The PDK used here is IHP SG13G2 with a modified .lib file: the timing, capacitance and power values were changed, while the .lef, .gds and wire RC files are unchanged. All results below are for the modified .lib, and differ from what the original PDK gives.

### src/rtl/soft_error_pkg.sv
// Shared definitions for the soft-error monitor: status FSM encoding and
// the parity-mode constants used by the per-lane checkers.
package soft_error_pkg;

   typedef enum logic [1:0] {
      ST_CLEAN   = 2'd0,
      ST_ERRORED = 2'd1,
      ST_ALARM   = 2'd2
   } state_e;

   localparam int PARITY_EVEN = 0;
   localparam int PARITY_ODD  = 1;

endpackage

### src/rtl/parity_lane_check.sv
// Single-lane parity compare: flags a mismatch between the recomputed parity
// of one data slice and the parity bit that travelled with it.
module parity_lane_check
   import soft_error_pkg::*;
#(
   parameter int W          = 8,
   parameter int ODD_PARITY = PARITY_EVEN
) (
   input  logic [W-1:0] slice_i,
   input  logic         parity_i,
   output logic         mismatch_o
);

   localparam logic ODD_BIT = (ODD_PARITY == PARITY_ODD);

   assign mismatch_o = (^slice_i) ^ ODD_BIT ^ parity_i;

endmodule

### src/rtl/soft_error_monitor.sv
// Parity-based soft-error monitor: one-cycle per-word lane check plus
// accumulated status (sticky lanes, saturating count, alarm FSM, first lane).
module soft_error_monitor
   import soft_error_pkg::*;
#(
   parameter int DATA_SIZE  = 32,
   parameter int LANES      = 4,
   parameter int ODD_PARITY = PARITY_EVEN,
   parameter int CNT_WIDTH  = 8,
   parameter int THRESHOLD  = 4,
   localparam int FL_W      = (LANES > 1) ? $clog2(LANES) : 1
) (
   input  logic                 clk,
   input  logic                 reset_n,
   input  logic                 in_valid,
   input  logic [DATA_SIZE-1:0] data,
   input  logic [LANES-1:0]     parity_bits,
   input  logic                 clear,
   output logic                 out_valid,
   output logic                 error_flag,
   output logic [LANES-1:0]     lane_error,
   output logic [LANES-1:0]     sticky_error,
   output logic [CNT_WIDTH-1:0] error_count,
   output logic                 alarm,
   output logic [FL_W-1:0]      first_lane,
   output logic                 first_valid
);

   localparam int                   W       = DATA_SIZE / LANES;
   localparam logic [CNT_WIDTH-1:0] CNT_MAX = '1;
   localparam logic [CNT_WIDTH-1:0] THRESH  = CNT_WIDTH'(THRESHOLD);

   logic [LANES-1:0]     lane_mm;
   logic [LANES-1:0]     lane_error_d, lane_error_q;
   logic [LANES-1:0]     sticky_d, sticky_q;
   logic [CNT_WIDTH-1:0] count_d, count_q;
   logic [FL_W-1:0]      first_lane_d, first_lane_q;
   logic                 first_valid_d, first_valid_q;
   logic                 out_valid_q;
   logic                 word_err;
   logic [FL_W-1:0]      lowest_lane;
   state_e               state_d, state_q;

   for (genvar i = 0; i < LANES; i++) begin : g_lane
      parity_lane_check #(
         .W          (W),
         .ODD_PARITY (ODD_PARITY)
      ) u_lane (
         .slice_i    (data[i*W +: W]),
         .parity_i   (parity_bits[i]),
         .mismatch_o (lane_mm[i])
      );
   end

   always_comb begin
      lane_error_d  = in_valid ? lane_mm : '0;
      word_err      = |lane_error_d;
      lowest_lane   = '0;
      sticky_d      = sticky_q;
      count_d       = count_q;
      first_lane_d  = first_lane_q;
      first_valid_d = first_valid_q;
      state_d       = state_q;

      // Scan high-to-low so the lowest erring lane is the one left standing.
      for (int i = LANES - 1; i >= 0; i--) begin
         if (lane_mm[i]) lowest_lane = FL_W'(i);
      end

      if (clear) begin
         sticky_d      = '0;
         count_d       = '0;
         first_lane_d  = '0;
         first_valid_d = 1'b0;
         state_d       = ST_CLEAN;
      end else if (word_err) begin
         sticky_d = sticky_q | lane_error_d;
         if (count_q != CNT_MAX) count_d = count_q + 1'b1;
         case (state_q)
            ST_CLEAN: begin
               first_lane_d  = lowest_lane;
               first_valid_d = 1'b1;
               state_d       = (count_d >= THRESH) ? ST_ALARM : ST_ERRORED;
            end
            ST_ERRORED: if (count_d >= THRESH) state_d = ST_ALARM;
            ST_ALARM:   state_d = ST_ALARM;
            default:    state_d = ST_CLEAN;
         endcase
      end
   end

   always_ff @(posedge clk or negedge reset_n) begin
      if (!reset_n) begin
         out_valid_q   <= 1'b0;
         lane_error_q  <= '0;
         sticky_q      <= '0;
         count_q       <= '0;
         first_lane_q  <= '0;
         first_valid_q <= 1'b0;
         state_q       <= ST_CLEAN;
      end else begin
         out_valid_q   <= in_valid;
         lane_error_q  <= lane_error_d;
         sticky_q      <= sticky_d;
         count_q       <= count_d;
         first_lane_q  <= first_lane_d;
         first_valid_q <= first_valid_d;
         state_q       <= state_d;
      end
   end

   assign out_valid    = out_valid_q;
   assign lane_error   = lane_error_q;
   assign error_flag   = |lane_error_q;
   assign sticky_error = sticky_q;
   assign error_count  = count_q;
   assign alarm        = (state_q == ST_ALARM);
   assign first_lane   = first_lane_q;
   assign first_valid  = first_valid_q;

endmodule

### config.mk
export PLATFORM = ihp-sg13g2
export DESIGN_NAME = soft_error_monitor
export DESIGN_NICKNAME = d
export VERILOG_FILES = /design/src/rtl/soft_error_pkg.sv /design/src/rtl/parity_lane_check.sv /design/src/rtl/soft_error_monitor.sv
export SDC_FILE = /design/constraint.sdc
export NUM_CORES = 1
export LEC_CHECK = 0
export BUFFER_PORTS_ARGS = -buffer_cell sg13g2_buf_2
export CAP_MARGIN = 40
export CELL_PAD_IN_SITES_DETAIL_PLACEMENT = 1
export CELL_PAD_IN_SITES_GLOBAL_PLACEMENT = 1
export CORE_MARGIN = 25
export CORE_UTILIZATION = 38
export DETAILED_ROUTE_END_ITERATION = 12
export LIB_FILES = /design/modified/sg13g2_stdcell_typ_1p20V_25C.lib
export MAX_ROUTING_LAYER = Metal4
export PLACE_DENSITY = 0.84
export SLEW_MARGIN = 25
export SYNTH_ARGS = -nofsm -noshare
export SYNTH_HDL_FRONTEND = slang
export SYNTH_SLANG_ARGS = --single-unit
### constraint.sdc
create_clock -name clk -period 2.3 [get_ports clk]
set_input_delay 0.46 -clock clk [delete_from_list [all_inputs] [get_ports clk]]
set_output_delay 0.46 -clock clk [all_outputs]
set_load 0.1 [all_outputs]
### ihp-sg13g2_excerpts/config.mk
# From ihp-sg13g2/config.mk (excerpt)
# A value set with ?= is a default, which the design's own settings replace.
export DONT_USE_CELLS += \
sg13g2_lgcp_1 \
sg13g2_sighold \
sg13g2_slgcp_1 \
sg13g2_dfrbp_2
export IO_PLACER_V ?= Metal2
export IO_PLACER_H ?= Metal3
export MIN_ROUTING_LAYER    ?= Metal2
export MAX_ROUTING_LAYER    ?= Metal5
### ihp-sg13g2_excerpts/tech.lef
# From ihp-sg13g2/lef/sg13g2_tech.lef (excerpt)
LAYER Metal1
  TYPE ROUTING ;
  DIRECTION HORIZONTAL ;
  PITCH 0.42 ;
  WIDTH 0.16 ;
END Metal1
LAYER Metal2
  TYPE ROUTING ;
  DIRECTION VERTICAL ;
  PITCH 0.48 ;
  WIDTH 0.20 ;
END Metal2
LAYER Metal3
  TYPE ROUTING ;
  DIRECTION HORIZONTAL ;
  PITCH 0.42 ;
  WIDTH 0.20 ;
END Metal3
LAYER Metal4
  TYPE ROUTING ;
  DIRECTION VERTICAL ;
  PITCH 0.48 ;
  WIDTH 0.20 ;
END Metal4
LAYER Metal5
  TYPE ROUTING ;
  DIRECTION HORIZONTAL ;
  PITCH 0.42 ;
  WIDTH 0.20 ;
END Metal5
# From ihp-sg13g2/lef/sg13g2_stdcell.lef (excerpt)
SITE CoreSite
  CLASS CORE ;
  SIZE 0.48 BY 3.78 ;
END CoreSite
### ihp-sg13g2_excerpts/setRC.tcl
# From ihp-sg13g2/setRC.tcl (excerpt)
# kohm/um and pF/um, for estimates until the routed wires are extracted.
set_layer_rc -layer Metal2 -resistance 2.53519E-03 -capacitance 1.69121E-04
set_layer_rc -layer Metal3 -resistance 1.54329E-03 -capacitance 1.82832E-04
set_layer_rc -layer Metal4 -resistance 6.31424E-04 -capacitance 1.66454E-04
set_layer_rc -layer Metal5 -resistance 6.84051E-04 -capacitance 8.57431E-05
set_wire_rc -signal -resistance 2.07259E-03 -capacitance 1.73072E-04
set_wire_rc -clock -resistance 2.48603E-03 -capacitance 1.44812E-04
### ihp-sg13g2_excerpts/modified/cells.lib
/* modified .lib: these are not the original PDK's values */
/* Excerpt of the modified library that the flow read. Cells: for some kinds of gate, the type with
   the most total area after synthesis (run 1). Some cells of the worst setup path after layout (run
   1) are included. Delay tables are given for some arcs of that path, cut to the rows and columns
   near its slews and loads. Where several tables fit an arc's edges, the slowest sets its delay;
   tables that set no delay on this path are left out. Further tables are examples, with their first
   few index points only. Everything else is left out. */
/* /design/modified/sg13g2_stdcell_typ_1p20V_25C.lib (modified) */
library (sg13g2_stdcell_typ_1p20V_25C) {
  delay_model : table_lookup;
  capacitive_load_unit (1,pf);
  leakage_power_unit : "1pW";
  time_unit : "1ns";
  voltage_unit : "1V";
  nom_voltage : 1.2;
  power_lut_template (POWER_7x7ds1) {
    variable_1 : input_transition_time;
    variable_2 : total_output_net_capacitance;
  }
  lu_table_template (TIMING_DELAY_7x7ds1) {
    variable_1 : input_net_transition;
    variable_2 : total_output_net_capacitance;
  }
  power_lut_template (passive_POWER_7x1ds1) {
    variable_1 : input_transition_time;
  }
  cell (sg13g2_a21oi_1) {
    area : 9.072;
    cell_leakage_power : 45.7908;
    pin (Y) {
      direction : "output";
      function : "!((A1*A2)+B1)";
      max_capacitance : 0.3;
    }
    pin (A1) {
      direction : "input";
      capacitance : 0.00337559;
    }
    pin (A2) {
      direction : "input";
      capacitance : 0.00341543;
    }
    pin (B1) {
      direction : "input";
      capacitance : 0.00322368;
    }
  }
  cell (sg13g2_a221oi_1) {
    area : 14.5152;
    pin (Y) {
      direction : "output";
      function : "!((A1*A2)+(B1*B2)+C1)";
      max_capacitance : 0.3;
      timing () {
        related_pin : "A2";
        timing_sense : negative_unate;
        timing_type : combinational;
        when : "(A1 * !B1 * !B2 * !C1)";
        cell_fall (TIMING_DELAY_7x7ds1) {
          index_1 ("0.0186, 0.0966, 0.174");
          index_2 ("0.001, 0.0234");
          values ( \
            "0.0491303, 0.13823", \
            "0.0786701, 0.171468", \
            "0.0997459, 0.201207" \
          );
        }
      }
    }
    pin (A1) {
      direction : "input";
      capacitance : 0.00332254;
    }
    pin (A2) {
      direction : "input";
      capacitance : 0.00336277;
    }
    pin (B1) {
      direction : "input";
      capacitance : 0.00327547;
    }
    pin (B2) {
      direction : "input";
      capacitance : 0.00338306;
    }
    pin (C1) {
      direction : "input";
      capacitance : 0.00319861;
    }
  }
  cell (sg13g2_and2_1) {
    area : 9.072;
    cell_leakage_power : 60.5484;
    pin (X) {
      direction : "output";
      function : "(A*B)";
      max_capacitance : 0.3;
      timing () {
        related_pin : "A";
        timing_sense : positive_unate;
        timing_type : combinational;
        cell_rise (TIMING_DELAY_7x7ds1) {
          index_1 ("0.0186, 0.0966");
          index_2 ("0.001, 0.0234");
          values ( \
            "0.0556899, 0.113469", \
            "0.0827292, 0.141326" \
          );
        }
      }
    }
    pin (A) {
      direction : "input";
      capacitance : 0.00322905;
    }
    pin (B) {
      direction : "input";
      capacitance : 0.00322087;
    }
  }
  cell (sg13g2_buf_2) {
    area : 9.072;
    pin (X) {
      direction : "output";
      function : "A";
      max_capacitance : 0.6;
      timing () {
        related_pin : "A";
        timing_sense : positive_unate;
        timing_type : combinational;
        cell_fall (TIMING_DELAY_7x7ds1) {
          index_1 ("0.0186, 0.0966");
          index_2 ("0.001, 0.0468");
          values ( \
            "0.0818039, 0.164241", \
            "0.13042, 0.2146" \
          );
        }
      }
    }
    pin (A) {
      direction : "input";
      capacitance : 0.00330027;
    }
  }
  cell (sg13g2_buf_8) {
    area : 23.5872;
    cell_leakage_power : 533.371;
    pin (X) {
      direction : "output";
      function : "A";
      max_capacitance : 2.4;
    }
    pin (A) {
      direction : "input";
      capacitance : 0.0107929;
    }
  }
  cell (sg13g2_dfrbpq_1) {
    area : 48.9888;
    cell_leakage_power : 219.522;
    pin (Q) {
      direction : "output";
      function : "IQ";
      max_capacitance : 0.3;
      timing () {
        related_pin : "CLK";
        timing_sense : non_unate;
        timing_type : rising_edge;
        cell_rise (TIMING_DELAY_7x7ds1) {
          index_1 ("0.0186, 0.0966");
          index_2 ("0.001, 0.0234, 0.039");
          values ( \
            "0.139118, 0.197185, 0.235736", \
            "0.172556, 0.231135, 0.269789" \
          );
        }
      }
    }
    pin (CLK) {
      direction : "input";
      capacitance : 0.00371137;
      internal_power () {
        rise_power (passive_POWER_7x1ds1) {
          index_1 ("0.0186, 0.0966");
          values ( \
            "0.0127038, 0.0122596" \
          );
        }
      }
    }
    pin (D) {
      direction : "input";
      capacitance : 0.00190229;
    }
    pin (RESET_B) {
      direction : "input";
      capacitance : 0.00681612;
    }
    ff (IQ,IQN) {
      clear : "RESET_B'";
      clocked_on : "CLK";
      next_state : "D";
    }
  }
  cell (sg13g2_inv_1) {
    area : 5.4432;
    cell_leakage_power : 43.4722;
    pin (Y) {
      direction : "output";
      function : "!(A)";
      max_capacitance : 0.3;
      timing () {
        related_pin : "A";
        timing_sense : negative_unate;
        timing_type : combinational;
        cell_rise (TIMING_DELAY_7x7ds1) {
          index_1 ("0.0186, 0.0966, 0.174");
          index_2 ("0.001, 0.0234, 0.039");
          values ( \
            "0.0178913, 0.0738603, 0.111479", \
            "0.0346551, 0.11082, 0.149938", \
            "0.0430296, 0.140096, 0.183776" \
          );
        }
      }
    }
    pin (A) {
      direction : "input";
      capacitance : 0.00410045;
    }
  }
  cell (sg13g2_mux2_1) {
    area : 18.144;
    cell_leakage_power : 113.316;
    pin (X) {
      direction : "output";
      function : "(!S*A0)+(S*A1)";
      max_capacitance : 0.3;
      timing () {
        related_pin : "A0";
        timing_sense : positive_unate;
        timing_type : combinational;
        cell_rise (TIMING_DELAY_7x7ds1) {
          index_1 ("0.0186, 0.0966, 0.174");
          index_2 ("0.001, 0.0234, 0.039");
          values ( \
            "0.100314, 0.189982, 0.246345", \
            "0.145406, 0.235497, 0.291982", \
            "0.176091, 0.267316, 0.323983" \
          );
        }
      }
    }
    pin (A0) {
      direction : "input";
      capacitance : 0.00347569;
    }
    pin (A1) {
      direction : "input";
      capacitance : 0.00360576;
    }
    pin (S) {
      direction : "input";
      capacitance : 0.00631289;
    }
  }
  cell (sg13g2_nand3b_1) {
    area : 12.7008;
    cell_leakage_power : 60.5358;
    pin (Y) {
      direction : "output";
      function : "!(!A_N*B*C)";
      max_capacitance : 0.3;
      timing () {
        related_pin : "A_N";
        timing_sense : positive_unate;
        timing_type : combinational;
        cell_rise (TIMING_DELAY_7x7ds1) {
          index_1 ("0.0966, 0.174, 0.3294");
          index_2 ("0.001, 0.0234, 0.039");
          values ( \
            "0.12722, 0.221144, 0.283752", \
            "0.1578, 0.25236, 0.315052", \
            "0.201321, 0.298142, 0.360274" \
          );
        }
      }
    }
    pin (A_N) {
      direction : "input";
      capacitance : 0.00282265;
    }
    pin (B) {
      direction : "input";
      capacitance : 0.00377582;
    }
    pin (C) {
      direction : "input";
      capacitance : 0.0037971;
    }
  }
  cell (sg13g2_nor2_1) {
    area : 7.2576;
    cell_leakage_power : 69.6557;
    pin (Y) {
      direction : "output";
      function : "!(A+B)";
      max_capacitance : 0.3;
      internal_power () {
        related_pin : "B";
        rise_power (POWER_7x7ds1) {
          index_1 ("0.0186, 0.0966, 0.174");
          index_2 ("0.001, 0.0234, 0.039");
          values ( \
            "0.00330643, 0.00392486, 0.00392857", \
            "0.00318295, 0.00354993, 0.00360251", \
            "0.00341104, 0.00351719, 0.00354537" \
          );
        }
      }
    }
    pin (A) {
      direction : "input";
      capacitance : 0.00337515;
    }
    pin (B) {
      direction : "input";
      capacitance : 0.00324016;
    }
  }
  cell (sg13g2_nor4_2) {
    area : 21.7728;
    pin (Y) {
      direction : "output";
      function : "!(A+B+C+D)";
      max_capacitance : 0.6;
      timing () {
        related_pin : "C";
        timing_sense : negative_unate;
        timing_type : combinational;
        cell_rise (TIMING_DELAY_7x7ds1) {
          index_1 ("0.0966, 0.174");
          index_2 ("0.001, 0.0468, 0.078");
          values ( \
            "0.101345, 0.345514, 0.508314", \
            "0.11535, 0.366887, 0.529897" \
          );
        }
      }
    }
    pin (A) {
      direction : "input";
      capacitance : 0.00639236;
    }
    pin (B) {
      direction : "input";
      capacitance : 0.00634605;
    }
    pin (C) {
      direction : "input";
      capacitance : 0.00629599;
    }
    pin (D) {
      direction : "input";
      capacitance : 0.00614271;
    }
  }
  cell (sg13g2_o21ai_1) {
    area : 9.072;
    cell_leakage_power : 86.1152;
    pin (Y) {
      direction : "output";
      function : "!((A1+A2)*B1)";
      max_capacitance : 0.3;
      timing () {
        related_pin : "A1";
        timing_sense : negative_unate;
        timing_type : combinational;
        cell_rise (TIMING_DELAY_7x7ds1) {
          index_1 ("0.0186, 0.0966, 0.174");
          index_2 ("0.001, 0.0234");
          values ( \
            "0.0775361, 0.259407", \
            "0.110604, 0.296997", \
            "0.132105, 0.329167" \
          );
        }
      }
    }
    pin (A1) {
      direction : "input";
      capacitance : 0.00397843;
    }
    pin (A2) {
      direction : "input";
      capacitance : 0.00394191;
    }
    pin (B1) {
      direction : "input";
      capacitance : 0.00378736;
    }
  }
  cell (sg13g2_or4_2) {
    area : 16.3296;
    cell_leakage_power : 119.059;
    pin (X) {
      direction : "output";
      function : "(A+B+C+D)";
      max_capacitance : 0.6;
      timing () {
        related_pin : "A";
        timing_sense : positive_unate;
        timing_type : combinational;
        cell_rise (TIMING_DELAY_7x7ds1) {
          index_1 ("0.0186, 0.0966");
          index_2 ("0.001, 0.0468");
          values ( \
            "0.0699434, 0.138003", \
            "0.110789, 0.179074" \
          );
        }
      }
    }
    pin (A) {
      direction : "input";
      capacitance : 0.00274767;
    }
    pin (B) {
      direction : "input";
      capacitance : 0.00266979;
    }
    pin (C) {
      direction : "input";
      capacitance : 0.00263595;
    }
    pin (D) {
      direction : "input";
      capacitance : 0.00254452;
    }
  }
  cell (sg13g2_xnor2_1) {
    area : 14.5152;
    cell_leakage_power : 159.709;
    pin (Y) {
      direction : "output";
      function : "!(A^B)";
      max_capacitance : 0.3;
      timing () {
        related_pin : "A";
        timing_sense : positive_unate;
        timing_type : combinational;
        when : "B";
        cell_fall (TIMING_DELAY_7x7ds1) {
          index_1 ("0.0186, 0.0966, 0.174");
          index_2 ("0.0234, 0.039");
          values ( \
            "0.176347, 0.243838", \
            "0.213879, 0.281526", \
            "0.238993, 0.306566" \
          );
        }
      }
      timing () {
        related_pin : "B";
        timing_sense : positive_unate;
        timing_type : combinational;
        when : "A";
        cell_fall (TIMING_DELAY_7x7ds1) {
          index_1 ("0.0186, 0.0966, 0.174");
          index_2 ("0.001, 0.0234");
          values ( \
            "0.0755369, 0.17135", \
            "0.109156, 0.207502", \
            "0.130985, 0.230546" \
          );
        }
      }
      internal_power () {
        related_pin : "B";
        rise_power (POWER_7x7ds1) {
          index_1 ("0.0186, 0.0966, 0.174");
          index_2 ("0.001, 0.0234, 0.039");
          values ( \
            "0.00707965, 0.00705022, 0.00688961", \
            "0.00677955, 0.00691986, 0.00688576", \
            "0.00678451, 0.00693226, 0.00688332" \
          );
        }
      }
    }
    pin (A) {
      direction : "input";
      capacitance : 0.00612775;
    }
    pin (B) {
      direction : "input";
      capacitance : 0.00554626;
    }
  }
}
The following results are with the modified .lib, not the original.
# After elaboration in Yosys (flattened, before gate mapping)
# Cells that the tools add are included.
# word_totals
ff_bits,22
in_bits,40
out_inout_bits,22
word_cells,52
# op_classes
add_sub_neg,1
order_cmp,1
eq_ne,4
mux,23
bitwise,5
reduce_logical,11
# ops
op,count
two-way mux 8 bit,5
parity 8 bit,4
two-way mux 2 bit,11
two-way mux 4 bit,3
adder 8 x 1 -> 8 bit (second input constant),1
>= comparator 8 x 3 -> 1 bit (second input constant),1
!= test 8 bit (second input constant),1
OR reduction 4 bit,2
case mux 2 bit (3 select lines),1
OR 4 bit,1
AND reduction 2 bit,2
nonzero test 2 bit,2
XOR 1 bit,4
two-way mux 1 bit,3
!= test 3 bit (second input constant),1
equality test 2 x 1 -> 1 bit (second input constant),1
equality test 2 bit (second input constant),1
zero test 2 bit,1

# Longest topological paths before layout
# Gate-level depths: netlist (run 1).
# depth
word_depth,11
ltp_mapped,8
depth_no_buf,7

# Hierarchy
# Synthesis (run 1) repeated with hierarchy kept, for this count alone.
# unflattened
hier_cells,130
hier_area_um2,2280.7
# modules_own_cells
mod,instances,cells_per_inst,area_each_um2,seq_area_each_um2
soft_error_monitor,1,98,1816.2,1077.8
parity_lane_check,4,8,116.1,0.0

# Worst setup path before layout (run 1)
# No wires, ideal clock.
# synth_path
path_kind,input to register
startpoint,in data[23]
endpoint,reg state_q[0]
setup_time_ps,112
arrival_time_ps,1648
required_time_ps,2188
slack_ps,540
path_stages,7
n_path_buf,0
path_cell_list,xnor2_1 xnor2_1 xnor2_1 xor2_1 nor4_2 nand2b_2 mux2_1
# synth_via
elab_chain_len,6
# synth_lines
item,line,text
from (decl),soft_error_monitor.sv:16,"input logic [DATA_SIZE-1:0] data,"
parity 8 bit,parity_lane_check.sv:16,assign mismatch_o = (^slice_i) ^ ODD_BIT ^ parity_i;
XOR 1 bit,parity_lane_check.sv:16,
two-way mux 4 bit,soft_error_monitor.sv:56,lane_error_d = in_valid ? lane_mm : '0;
OR reduction 4 bit,soft_error_monitor.sv:57,word_err = |lane_error_d;
nonzero test 2 bit (no source line),--,
AND reduction 2 bit (no source line),--,
to (signal assigned),soft_error_monitor.sv:108,state_q <= state_d;
to (decl),soft_error_monitor.sv:42,"state_e state_d, state_q;"
# Every way passes these cells.
# A chain may end at the register's enable or synchronous reset.

# Worst setup path after layout (run 1)
# layout_path
startpoint,in data[5]
endpoint,"reg count_q[6], in the netlist error_count[6]"
# layout_via
elab_chain_len,5
# layout_lines
item,line,text
parity 8 bit,parity_lane_check.sv:16,
XOR 1 bit,parity_lane_check.sv:16,
two-way mux 4 bit,soft_error_monitor.sv:56,
OR reduction 4 bit,soft_error_monitor.sv:57,
nonzero test 2 bit (no source line),--,
to (signal assigned),soft_error_monitor.sv:105,count_q <= count_d;
to (decl),soft_error_monitor.sv:36,"logic [CNT_WIDTH-1:0] count_d, count_q;"
# Every way passes these cells.

# Use of the excerpt's cells after synthesis (run 1)
# synth_cell_usage
lib_cell,count,total_area_um2
dfrbpq_1,22,1077.8
xnor2_1,31,450.0
nor2_1,13,94.3
a21oi_1,10,90.7
mux2_1,5,90.7
and2_1,6,54.4
o21ai_1,6,54.4
inv_1,7,38.1
nand3b_1,3,38.1
a221oi_1,2,29.0
buf_8,1,23.6
nor4_2,1,21.8
or4_2,1,16.3
other types (14),32,319.3
total,140,2398.6

# Slew, load and delay along the final worst setup path (run 1)
# Extracted parasitics: loads include the wires, and delays are computed at the effective capacitance, not at the whole load.
# layout_path_start
path_kind,input to register
port_arrival_ns,0.4600
# layout_path_arcs
lib_cell,arc,edges,wire_delay_in_ns,in_slew_ns,fanout,load_pF,arc_delay_ns
buf_2,A to X,fall to fall,0.0002,0.0004,1,0.0078,0.0826
xnor2_1,B to Y,fall to fall,0.0001,0.0326,1,0.0072,0.1082
xnor2_1,B to Y,fall to fall,0.0001,0.0640,1,0.0069,0.1206
xnor2_1,B to Y,fall to fall,0.0001,0.0661,1,0.0082,0.1274
xnor2_1,A to Y,fall to fall,0.0001,0.0740,4,0.0244,0.2072
nor4_2,C to Y,fall to rise,0.0005,0.1667,8,0.0393,0.3237
buf_1,A to X,rise to rise,0.0005,0.3333,7,0.0368,0.3222
nand3b_1,A_N to Y,rise to rise,0.0004,0.2097,1,0.0076,0.1960
a221oi_1,A2 to Y,rise to fall,0.0002,0.0912,1,0.0047,0.0918
# layout_capture
arrival_time_ns,2.0417
required_time_ns,2.4682
slack_ns,0.4265

The following results are with the modified .lib, not the original.
==> metrics.txt, run 1 <==
# TYPE chip_impl_metric gauge
chip_impl_info{name="crit_path_start",value="data[5]"} 1
chip_impl_metric{name="max-vdd-ir-drop",unit="uV"} 3420
chip_impl_metric{name="finalWorstPathRequiredPeriod",unit="ns"} 1.87
chip_impl_info{name="cts-root-buf",value="buf_4"} 1
chip_impl_metric{name="cts.hold.buffers_added",unit=""} 0
chip_impl_metric{name="synth_seq_cells",unit=""} 22
chip_impl_metric{name="maxSlewHeadroom",unit="%"} 86.3
chip_impl_metric{name="metal2Wirelength",unit="mm"} 3.22
chip_impl_metric{name="p_per_area",unit="mW/mm^2"} 441
chip_impl_metric{name="multiInputGateArea",unit="sq mm"} 0.00123
chip_impl_metric{name="fin_tns_setup",unit="ns"} 0
chip_impl_metric{name="place.detailed.hpwl",unit="mm"} 5.25
chip_impl_info{name="worstHoldPathType",value="flip-flop to flip-flop"} 1
chip_impl_metric{name="share_of_the_cycle_needed_by_the_critical_path_after_routing",unit="%"} 81.5
chip_impl_metric{name="grt_pass1_wl",unit="mm"} 9.28
chip_impl_metric{name="drt_pass1_iterations",unit=""} 4
chip_impl_metric{name="least_margin_pin_slew",unit="ns"} 0.344
chip_impl_metric{name="cts_setup_buffers",unit=""} 0
chip_impl_metric{name="antenna_cells",unit=""} 0
chip_impl_metric{name="timing.fmax",unit="MHz"} 534
chip_impl_metric{name="worst-r2r-setup-slack",unit="ns"} 0.81
chip_impl_metric{name="core.rowCount",unit=""} 20
chip_impl_metric{name="clk_pin_slew_worst_paths",unit="ns"} 0.07
chip_impl_metric{name="slew_viol_final",unit=""} 0
chip_impl_metric{name="cp.required",unit="ns"} 2.47
chip_impl_info{name="run_status",value="finished clean"} 1
chip_impl_metric{name="floorplan.tapcells",unit=""} 0
chip_impl_metric{name="grt_max_degree",unit=""} 9
chip_impl_metric{name="timing.hold.ws",unit="ns"} 0.279
chip_impl_metric{name="design.portCount",unit=""} 62
chip_impl_metric{name="die_width",unit="microns"} 129
chip_impl_info{name="grt_setup_unrepaired",value="false"} 1
chip_impl_metric{name="clk-insertion-delay-late",unit="ns"} 0.28
chip_impl_info{name="netlist.top_cell.by_area",value="dfrbpq_1"} 1
chip_impl_metric{name="die_area",unit="sq mm"} 0.0168
chip_impl_metric{name="dieHeight",unit="microns"} 129
chip_impl_metric{name="synth.avg_cell_area",unit="sq um"} 17.1
chip_impl_metric{name="synth.net_count",unit=""} 180
chip_impl_metric{name="sum_of_metal4_wire_segment_lengths_after_detailed_routing",unit="microns"} 157
chip_impl_metric{name="hold-path-cell-count",unit=""} 2
chip_impl_metric{name="core_area",unit="sq mm"} 0.00595
chip_impl_metric{name="maxCapViolCount",unit=""} 0
chip_impl_metric{name="reg2reg_depth",unit=""} 7
chip_impl_metric{name="regArea",unit="sq mm"} 0.00108
chip_impl_metric{name="antenna_found_initial",unit=""} 0
chip_impl_metric{name="wl_per_cell",unit="microns"} 29.0
chip_impl_metric{name="fillerInstances",unit=""} 432
chip_impl_info{name="worst_setup_path_start_kind",value="input port"} 1
chip_impl_metric{name="htreeDepth",unit=""} 2
chip_impl_metric{name="buffer_ports.inserted",unit=""} 61
chip_impl_info{name="timing.rr.start",value="error_count[1]"} 1
chip_impl_metric{name="track_usage",unit="%"} 7.21
chip_impl_metric{name="global_placement_routability_congestion",unit=""} 0.716
chip_impl_info{name="synth.top_cells.by_area",value="dfrbpq_1 45%, xnor2_1 19%, nor2_1 3.9%"} 1
chip_impl_metric{name="antenna_violating_nets_post_route",unit=""} 0
chip_impl_info{name="worstReg2RegEnd",value="error_count[1]"} 1
chip_impl_metric{name="grt_pass1_vias",unit=""} 1327
chip_impl_metric{name="drtIter0Drc",unit=""} 69
chip_impl_metric{name="routed_wirelength",unit="mm"} 6.13
chip_impl_metric{name="grt.overflow.total",unit=""} 0
chip_impl_info{name="end_kind",value="flip-flop"} 1
chip_impl_metric{name="power.static_leakage",unit="nW"} 121
chip_impl_metric{name="cp_data_arrival_time",unit="ns"} 2.04
chip_impl_metric{name="synth_cell_type_count",unit=""} 27
chip_impl_metric{name="number_of_instances_in_the_synthesized_netlist",unit=""} 140
chip_impl_metric{name="post_drt_via_cell_ratio",unit=""} 5.52
chip_impl_metric{name="share_of_the_synthesized_area_in_the_top_cell_type",unit="%"} 44.9
chip_impl_metric{name="drt_drc_violations_left",unit=""} 0
chip_impl_metric{name="cts_num_sinks",unit=""} 22
chip_impl_metric{name="post_synth_instance_area",unit="sq mm"} 0.00240
chip_impl_metric{name="ys_warn_count",unit=""} 1
chip_impl_metric{name="timing_hold_violations_final",unit=""} 0
chip_impl_metric{name="cts_made_buffers",unit=""} 5
chip_impl_info{name="worst-setup-path-type",value="input port to flip-flop"} 1
chip_impl_metric{name="synthToLayoutAreaGrowth",unit="%"} 26.5
chip_impl_metric{name="drive_above_1_share",unit="%"} 32.7
chip_impl_metric{name="num-nets-final",unit=""} 251
chip_impl_metric{name="synth_seq_area_share",unit="%"} 44.9
chip_impl_info{name="worstHoldEndpoint",value="first_valid"} 1
chip_impl_metric{name="critical_path.max_fanout",unit=""} 8
chip_impl_metric{name="metal3RoutedLength",unit="mm"} 2.75
chip_impl_metric{name="fanout_violations",unit=""} 0
chip_impl_metric{name="start_util",unit="%"} 40.3
chip_impl_info{name="min_from",value="first_valid"} 1
chip_impl_metric{name="cts_buffer_depth",unit=""} 2
chip_impl_metric{name="vias",unit=""} 1165
chip_impl_metric{name="fin_worst_skew",unit="ns"} 0.00881
chip_impl_metric{name="post_cts.resized_instances",unit=""} 0
chip_impl_info{name="cts_tree",value="done"} 1
chip_impl_metric{name="setup_viol",unit=""} 0
where the power goes:
part           switching (W)  internal, W
combinational       0.000313     0.000141
sequential         0.0000198     0.000665
clock               0.000104    0.0000954
total               0.000437     0.000901
per-stage QoR:
stage	instances	cell area (sq um)	worst slack, ns	utilization, %	power, W
after CTS	211	3030	0.458	51.0	0.00135
after global routing	211	3030	0.354	51.0	0.00139
after detailed placement	204	2950	0.172	49.6	0.00115
after global placement	204	2950	0.289	49.6	0.00114
final	211	3030	0.426	51.0	0.00134
after floorplan	140	2400	0.540	-	0.00104
cell usage after synthesis, drive strengths merged:
cell type / number
xnor2: 31
dfrbpq: 22
nor2: 13
a21oi: 10
inv: 7
and2: 6
nor2b: 6
o21ai: 6
mux2: 5
nand2: 5
buf: 4
nand3: 4
nor3: 4
nand3b: 3
nor4: 3
a221oi: 2
nand2b: 2
or4: 2
xor2: 2
and4: 1
nand4: 1
or3: 1
final cells by class:
type                       count  area share, %
clock inverter                 2          0.359
clock buffer                   5           2.39
timing repair buffer          68           19.9
sequential                    22           35.5
multi-input combinational    107           40.6
inverter                       7           1.26
flip-flops by register name (all words and copies together), names as in the netlist:
signal,count
error_count,8
lane_error,4
sticky_error,4
first_lane,2
state_q,2
first_valid,1
out_valid,1
worst max-delay path: stages:
cell and delay, ns:
buf_2 0.08, xnor2_1 0.11, xnor2_1 0.12, xnor2_1 0.13
xnor2_1 0.21, nor4_2 0.32, buf_1 0.32, nand3b_1 0.20
a221oi_1 0.09
per-layer routing:
layer / up-vias / share of wire [%] / GRT usage [%]
Metal1: 629 / - / -
Metal2: 513 / 53 / 12.8
Metal3: 23 / 45 / 8.36
Metal4: 0 / 2.6 / 0.170
Metal5: - / 0 / -
kinds of logic (layout without fill, tap and decap cells):
logic type,after synthesis,in the layout,share of synthesized area (%)
AND/OR/NAND/NOR,51,51,20.3
XOR/XNOR,33,33,20.0
flip-flops,22,22,44.9
AO/OA/AOI/OAI,18,18,7.26
buffers and inverters,11,82,3.78
multiplexers,5,5,3.78
how the worst max path moves through the flow:
stage                     end  depth (start not counted)
2_1_floorplan      state_q[0]                          7
3_3_place_gp   error_count[6]                          9
3_5_place_dp   error_count[6]                          9
4_1_cts        error_count[6]                          9
5_1_grt        error_count[6]                          9
6_report       error_count[6]                          9
placed cells by master, fill, tap and decap left out, types with 5 or more instances in the layout:
cell,n
a21oi_1,10
and2_1,6
buf_1,7
buf_2,61
buf_4,5
dfrbpq_1,22
inv_1,9
mux2_1,5
nand2_1,5
nor2_1,13
nor2b_1,6
o21ai_1,6
xnor2_1,31
Note: power is estimated with default switching activity, not from simulation.
==> run 2: changes to the inputs <==
Settings changed: CORE_UTILIZATION 38 to 34, PLACE_DENSITY 0.84 to 0.79.
Clock period 2.3 ns to 1.7 ns, I/O delays scaled along.
The following results are with the modified .lib, not the original.
==> metrics.txt, run 2 (synthesized netlist as in run 1, its figures left out) <==
# TYPE chip_impl_metric gauge
chip_impl_metric{name="metal3RoutedLength",unit="mm"} 2.54
chip_impl_metric{name="p_int",unit="W"} 0.00123
chip_impl_metric{name="timing.fmax",unit="MHz"} 651
chip_impl_metric{name="htreeDepth",unit=""} 2
chip_impl_metric{name="drtIter0Drc",unit=""} 51
chip_impl_metric{name="cts_made_buffers",unit=""} 5
chip_impl_metric{name="clk_pin_slew_worst_paths",unit="ns"} 0.07
chip_impl_metric{name="cts_num_sinks",unit=""} 22
chip_impl_metric{name="worst-r2r-setup-slack",unit="ns"} 0.22
chip_impl_metric{name="drive_above_1_share",unit="%"} 31.7
chip_impl_metric{name="drt_drc_violations_left",unit=""} 0
chip_impl_metric{name="core_area",unit="sq mm"} 0.00663
chip_impl_metric{name="post_cts.resized_instances",unit=""} 0
chip_impl_info{name="cpMostUsedCell",value="xnor2_1"} 1
chip_impl_info{name="run_status",value="finished clean"} 1
chip_impl_metric{name="fin_worst_skew",unit="ns"} 0.00550
chip_impl_metric{name="switching_share",unit="%"} 32.2
chip_impl_metric{name="dieHeight",unit="microns"} 134
chip_impl_info{name="end_kind",value="flip-flop"} 1
chip_impl_metric{name="setup_viol",unit=""} 0
chip_impl_info{name="critical-path-slowest-cell",value="nor4_2"} 1
chip_impl_metric{name="critical_path.max_fanout",unit=""} 7
chip_impl_metric{name="start_util",unit="%"} 36.2
chip_impl_metric{name="timing.hold.ws",unit="ns"} 0.278
chip_impl_metric{name="fillerInstances",unit=""} 488
chip_impl_metric{name="vias",unit=""} 1118
chip_impl_metric{name="place.detailed.hpwl",unit="mm"} 5.12
chip_impl_metric{name="clk-insertion-delay-late",unit="ns"} 0.29
chip_impl_metric{name="combPwrFrac",unit="%"} 34.5
chip_impl_metric{name="sum_of_metal4_wire_segment_lengths_after_detailed_routing",unit="microns"} 88
chip_impl_metric{name="design.portCount",unit=""} 62
chip_impl_metric{name="antenna_violating_nets_post_route",unit=""} 0
chip_impl_metric{name="num-nets-final",unit=""} 258
chip_impl_metric{name="power_frac_clock",unit="%"} 14.7
chip_impl_metric{name="cp_data_arrival_time",unit="ns"} 1.72
chip_impl_metric{name="cts_setup_buffers",unit=""} 0
chip_impl_metric{name="maxCapViolCount",unit=""} 0
chip_impl_metric{name="stdcell_count",unit=""} 218
chip_impl_metric{name="power.sequential.fraction",unit="%"} 50.8
chip_impl_metric{name="metal2Wirelength",unit="mm"} 3.27
chip_impl_info{name="mostFrequentLayoutCells",value="61 x buf_2, 31 x xnor2_1, 22 x dfrbpq_1"} 1
chip_impl_metric{name="global_placement_routability_congestion",unit=""} 0.695
chip_impl_info{name="worst_setup_path_start_kind",value="input port"} 1
chip_impl_metric{name="number_of_placed_instances_with_taps_included",unit=""} 211
chip_impl_info{name="grt_setup_unrepaired",value="false"} 1
chip_impl_info{name="top_signal_layer_used",value="Metal4"} 1
chip_impl_metric{name="largest_reg_flops",unit=""} 8
chip_impl_metric{name="finalWorstPathRequiredPeriod",unit="ns"} 1.54
chip_impl_metric{name="wl_per_cell",unit="microns"} 27.1
chip_impl_metric{name="grt_pass1_vias",unit=""} 1288
chip_impl_metric{name="grt_pass1_wl",unit="mm"} 8.94
chip_impl_info{name="cts_tree",value="done"} 1
chip_impl_metric{name="core.rowCount",unit=""} 21
chip_impl_metric{name="routed_wirelength",unit="mm"} 5.90
chip_impl_info{name="worst-setup-path-type",value="input port to flip-flop"} 1
chip_impl_metric{name="floorplan.tapcells",unit=""} 0
chip_impl_metric{name="share_of_the_cycle_needed_by_the_critical_path_after_routing",unit="%"} 90.4
chip_impl_info{name="timing.critical_path.cells",value="buf_2, xnor2_1, xnor2_1, xnor2_1, xor2_1, nor4_2, buf_1, nor2_1, mux2_1"} 1
chip_impl_info{name="cts-root-buf",value="buf_4"} 1
chip_impl_metric{name="fanout_violations",unit=""} 0
chip_impl_metric{name="grt.overflow.total",unit=""} 0
chip_impl_metric{name="synthToLayoutAreaGrowth",unit="%"} 28.6
chip_impl_metric{name="cp.required",unit="ns"} 1.88
chip_impl_metric{name="slew_viol_final",unit=""} 0
chip_impl_metric{name="p_per_area",unit="mW/mm^2"} 590
chip_impl_metric{name="cts.hold.buffers_added",unit=""} 0
chip_impl_metric{name="cts_buffer_depth",unit=""} 2
chip_impl_metric{name="grt_max_degree",unit=""} 9
chip_impl_metric{name="antenna_cells",unit=""} 0
chip_impl_metric{name="timing.critical_path.slowest_cell_delay",unit="ns"} 0.28
chip_impl_metric{name="timing_hold_violations_final",unit=""} 0
chip_impl_metric{name="least_margin_pin_slew",unit="ns"} 0.356
chip_impl_metric{name="power.static_leakage",unit="nW"} 148
chip_impl_metric{name="buffer_ports.inserted",unit=""} 61
chip_impl_info{name="worstHoldPathType",value="input port to flip-flop"} 1
chip_impl_metric{name="track_usage",unit="%"} 6.44
chip_impl_metric{name="die_width",unit="microns"} 134
chip_impl_info{name="layout_commonest_cell",value="buf_2"} 1
chip_impl_metric{name="total_switching_power",unit="W"} 0.000587
chip_impl_metric{name="antenna_found_initial",unit=""} 0
chip_impl_metric{name="die_area",unit="sq mm"} 0.0180
chip_impl_metric{name="maxSlewHeadroom",unit="%"} 85.8
chip_impl_metric{name="max-vdd-ir-drop",unit="uV"} 2860
chip_impl_metric{name="drt_pass1_iterations",unit=""} 4
chip_impl_metric{name="post_drt_via_cell_ratio",unit=""} 5.13
run 2: metal layers:
| layer | GRT usage [%] | vias up |
|---|---|---|
| Metal1 | - | 647 |
| Metal2 | 12.0 | 463 |
| Metal3 | 7.08 | 8 |
| Metal4 | 0.0776 | 0 |
| Metal5 | - | - |
run 2: power by group through the flow:
stage                     combinational, W  clock, W  sequential (W)
after floorplan                   0.000261         0         0.00115
after global placement            0.000629         0        0.000941
after global routing              0.000668  0.000294        0.000930
after CTS                         0.000638  0.000274        0.000926
final                             0.000628  0.000267        0.000926
after detailed placement          0.000636         0        0.000941
run 2: worst paths after layout:
check / startpoint / endpoint / depth (start not counted)
worst max-delay path: data[22] / error_count[4] / 9
worst max register to register: error_count[0] / error_count[0] / 7
worst min-delay path: clear / error_count[6] / 2
min in group asynchronous: reset_n / error_count[7] / 1
worst min register to register: sticky_error[3] / sticky_error[3] / 2
max in group asynchronous: reset_n / lane_error[0] / 2
run 2: worst max-delay path, delay by kind of cell:
kind | cells | cell delay (ns)
xor gates and xnor gates | 4 | 0.52
buffers and inverters | 2 | 0.31
muxes | 1 | 0.18
and+or+nand+nor | 2 | 0.36
run 2: per-stage QoR:
| step | total power [W] | setup WS (ns) | util (%) | area [sq um] | TNS, ns |
|---|---|---|---|---|---|
| 2_1_floorplan | 0.00141 | 0.0599 | - | 2400 | 0 |
| 3_3_place_gp | 0.00157 | -0.0841 | 45.3 | 3000 | -0.474 |
| 3_5_place_dp | 0.00158 | -0.141 | 45.3 | 3000 | -0.882 |
| 4_1_cts | 0.00184 | 0.159 | 46.5 | 3080 | 0 |
| 5_1_grt | 0.00189 | 0.0274 | 46.5 | 3080 | 0 |
| 6_report | 0.00182 | 0.163 | 46.5 | 3080 | 0 |
run 2: cell type report:
cell class	instances	area, sq um	area share (%)
clock buffer	5	72.6	2.35
clock inverter	2	10.9	0.353
inverter	7	38.1	1.24
multi-input combinational	107	1230	39.9
sequential	22	1080	34.9
timing repair buffer	75	655	21.2
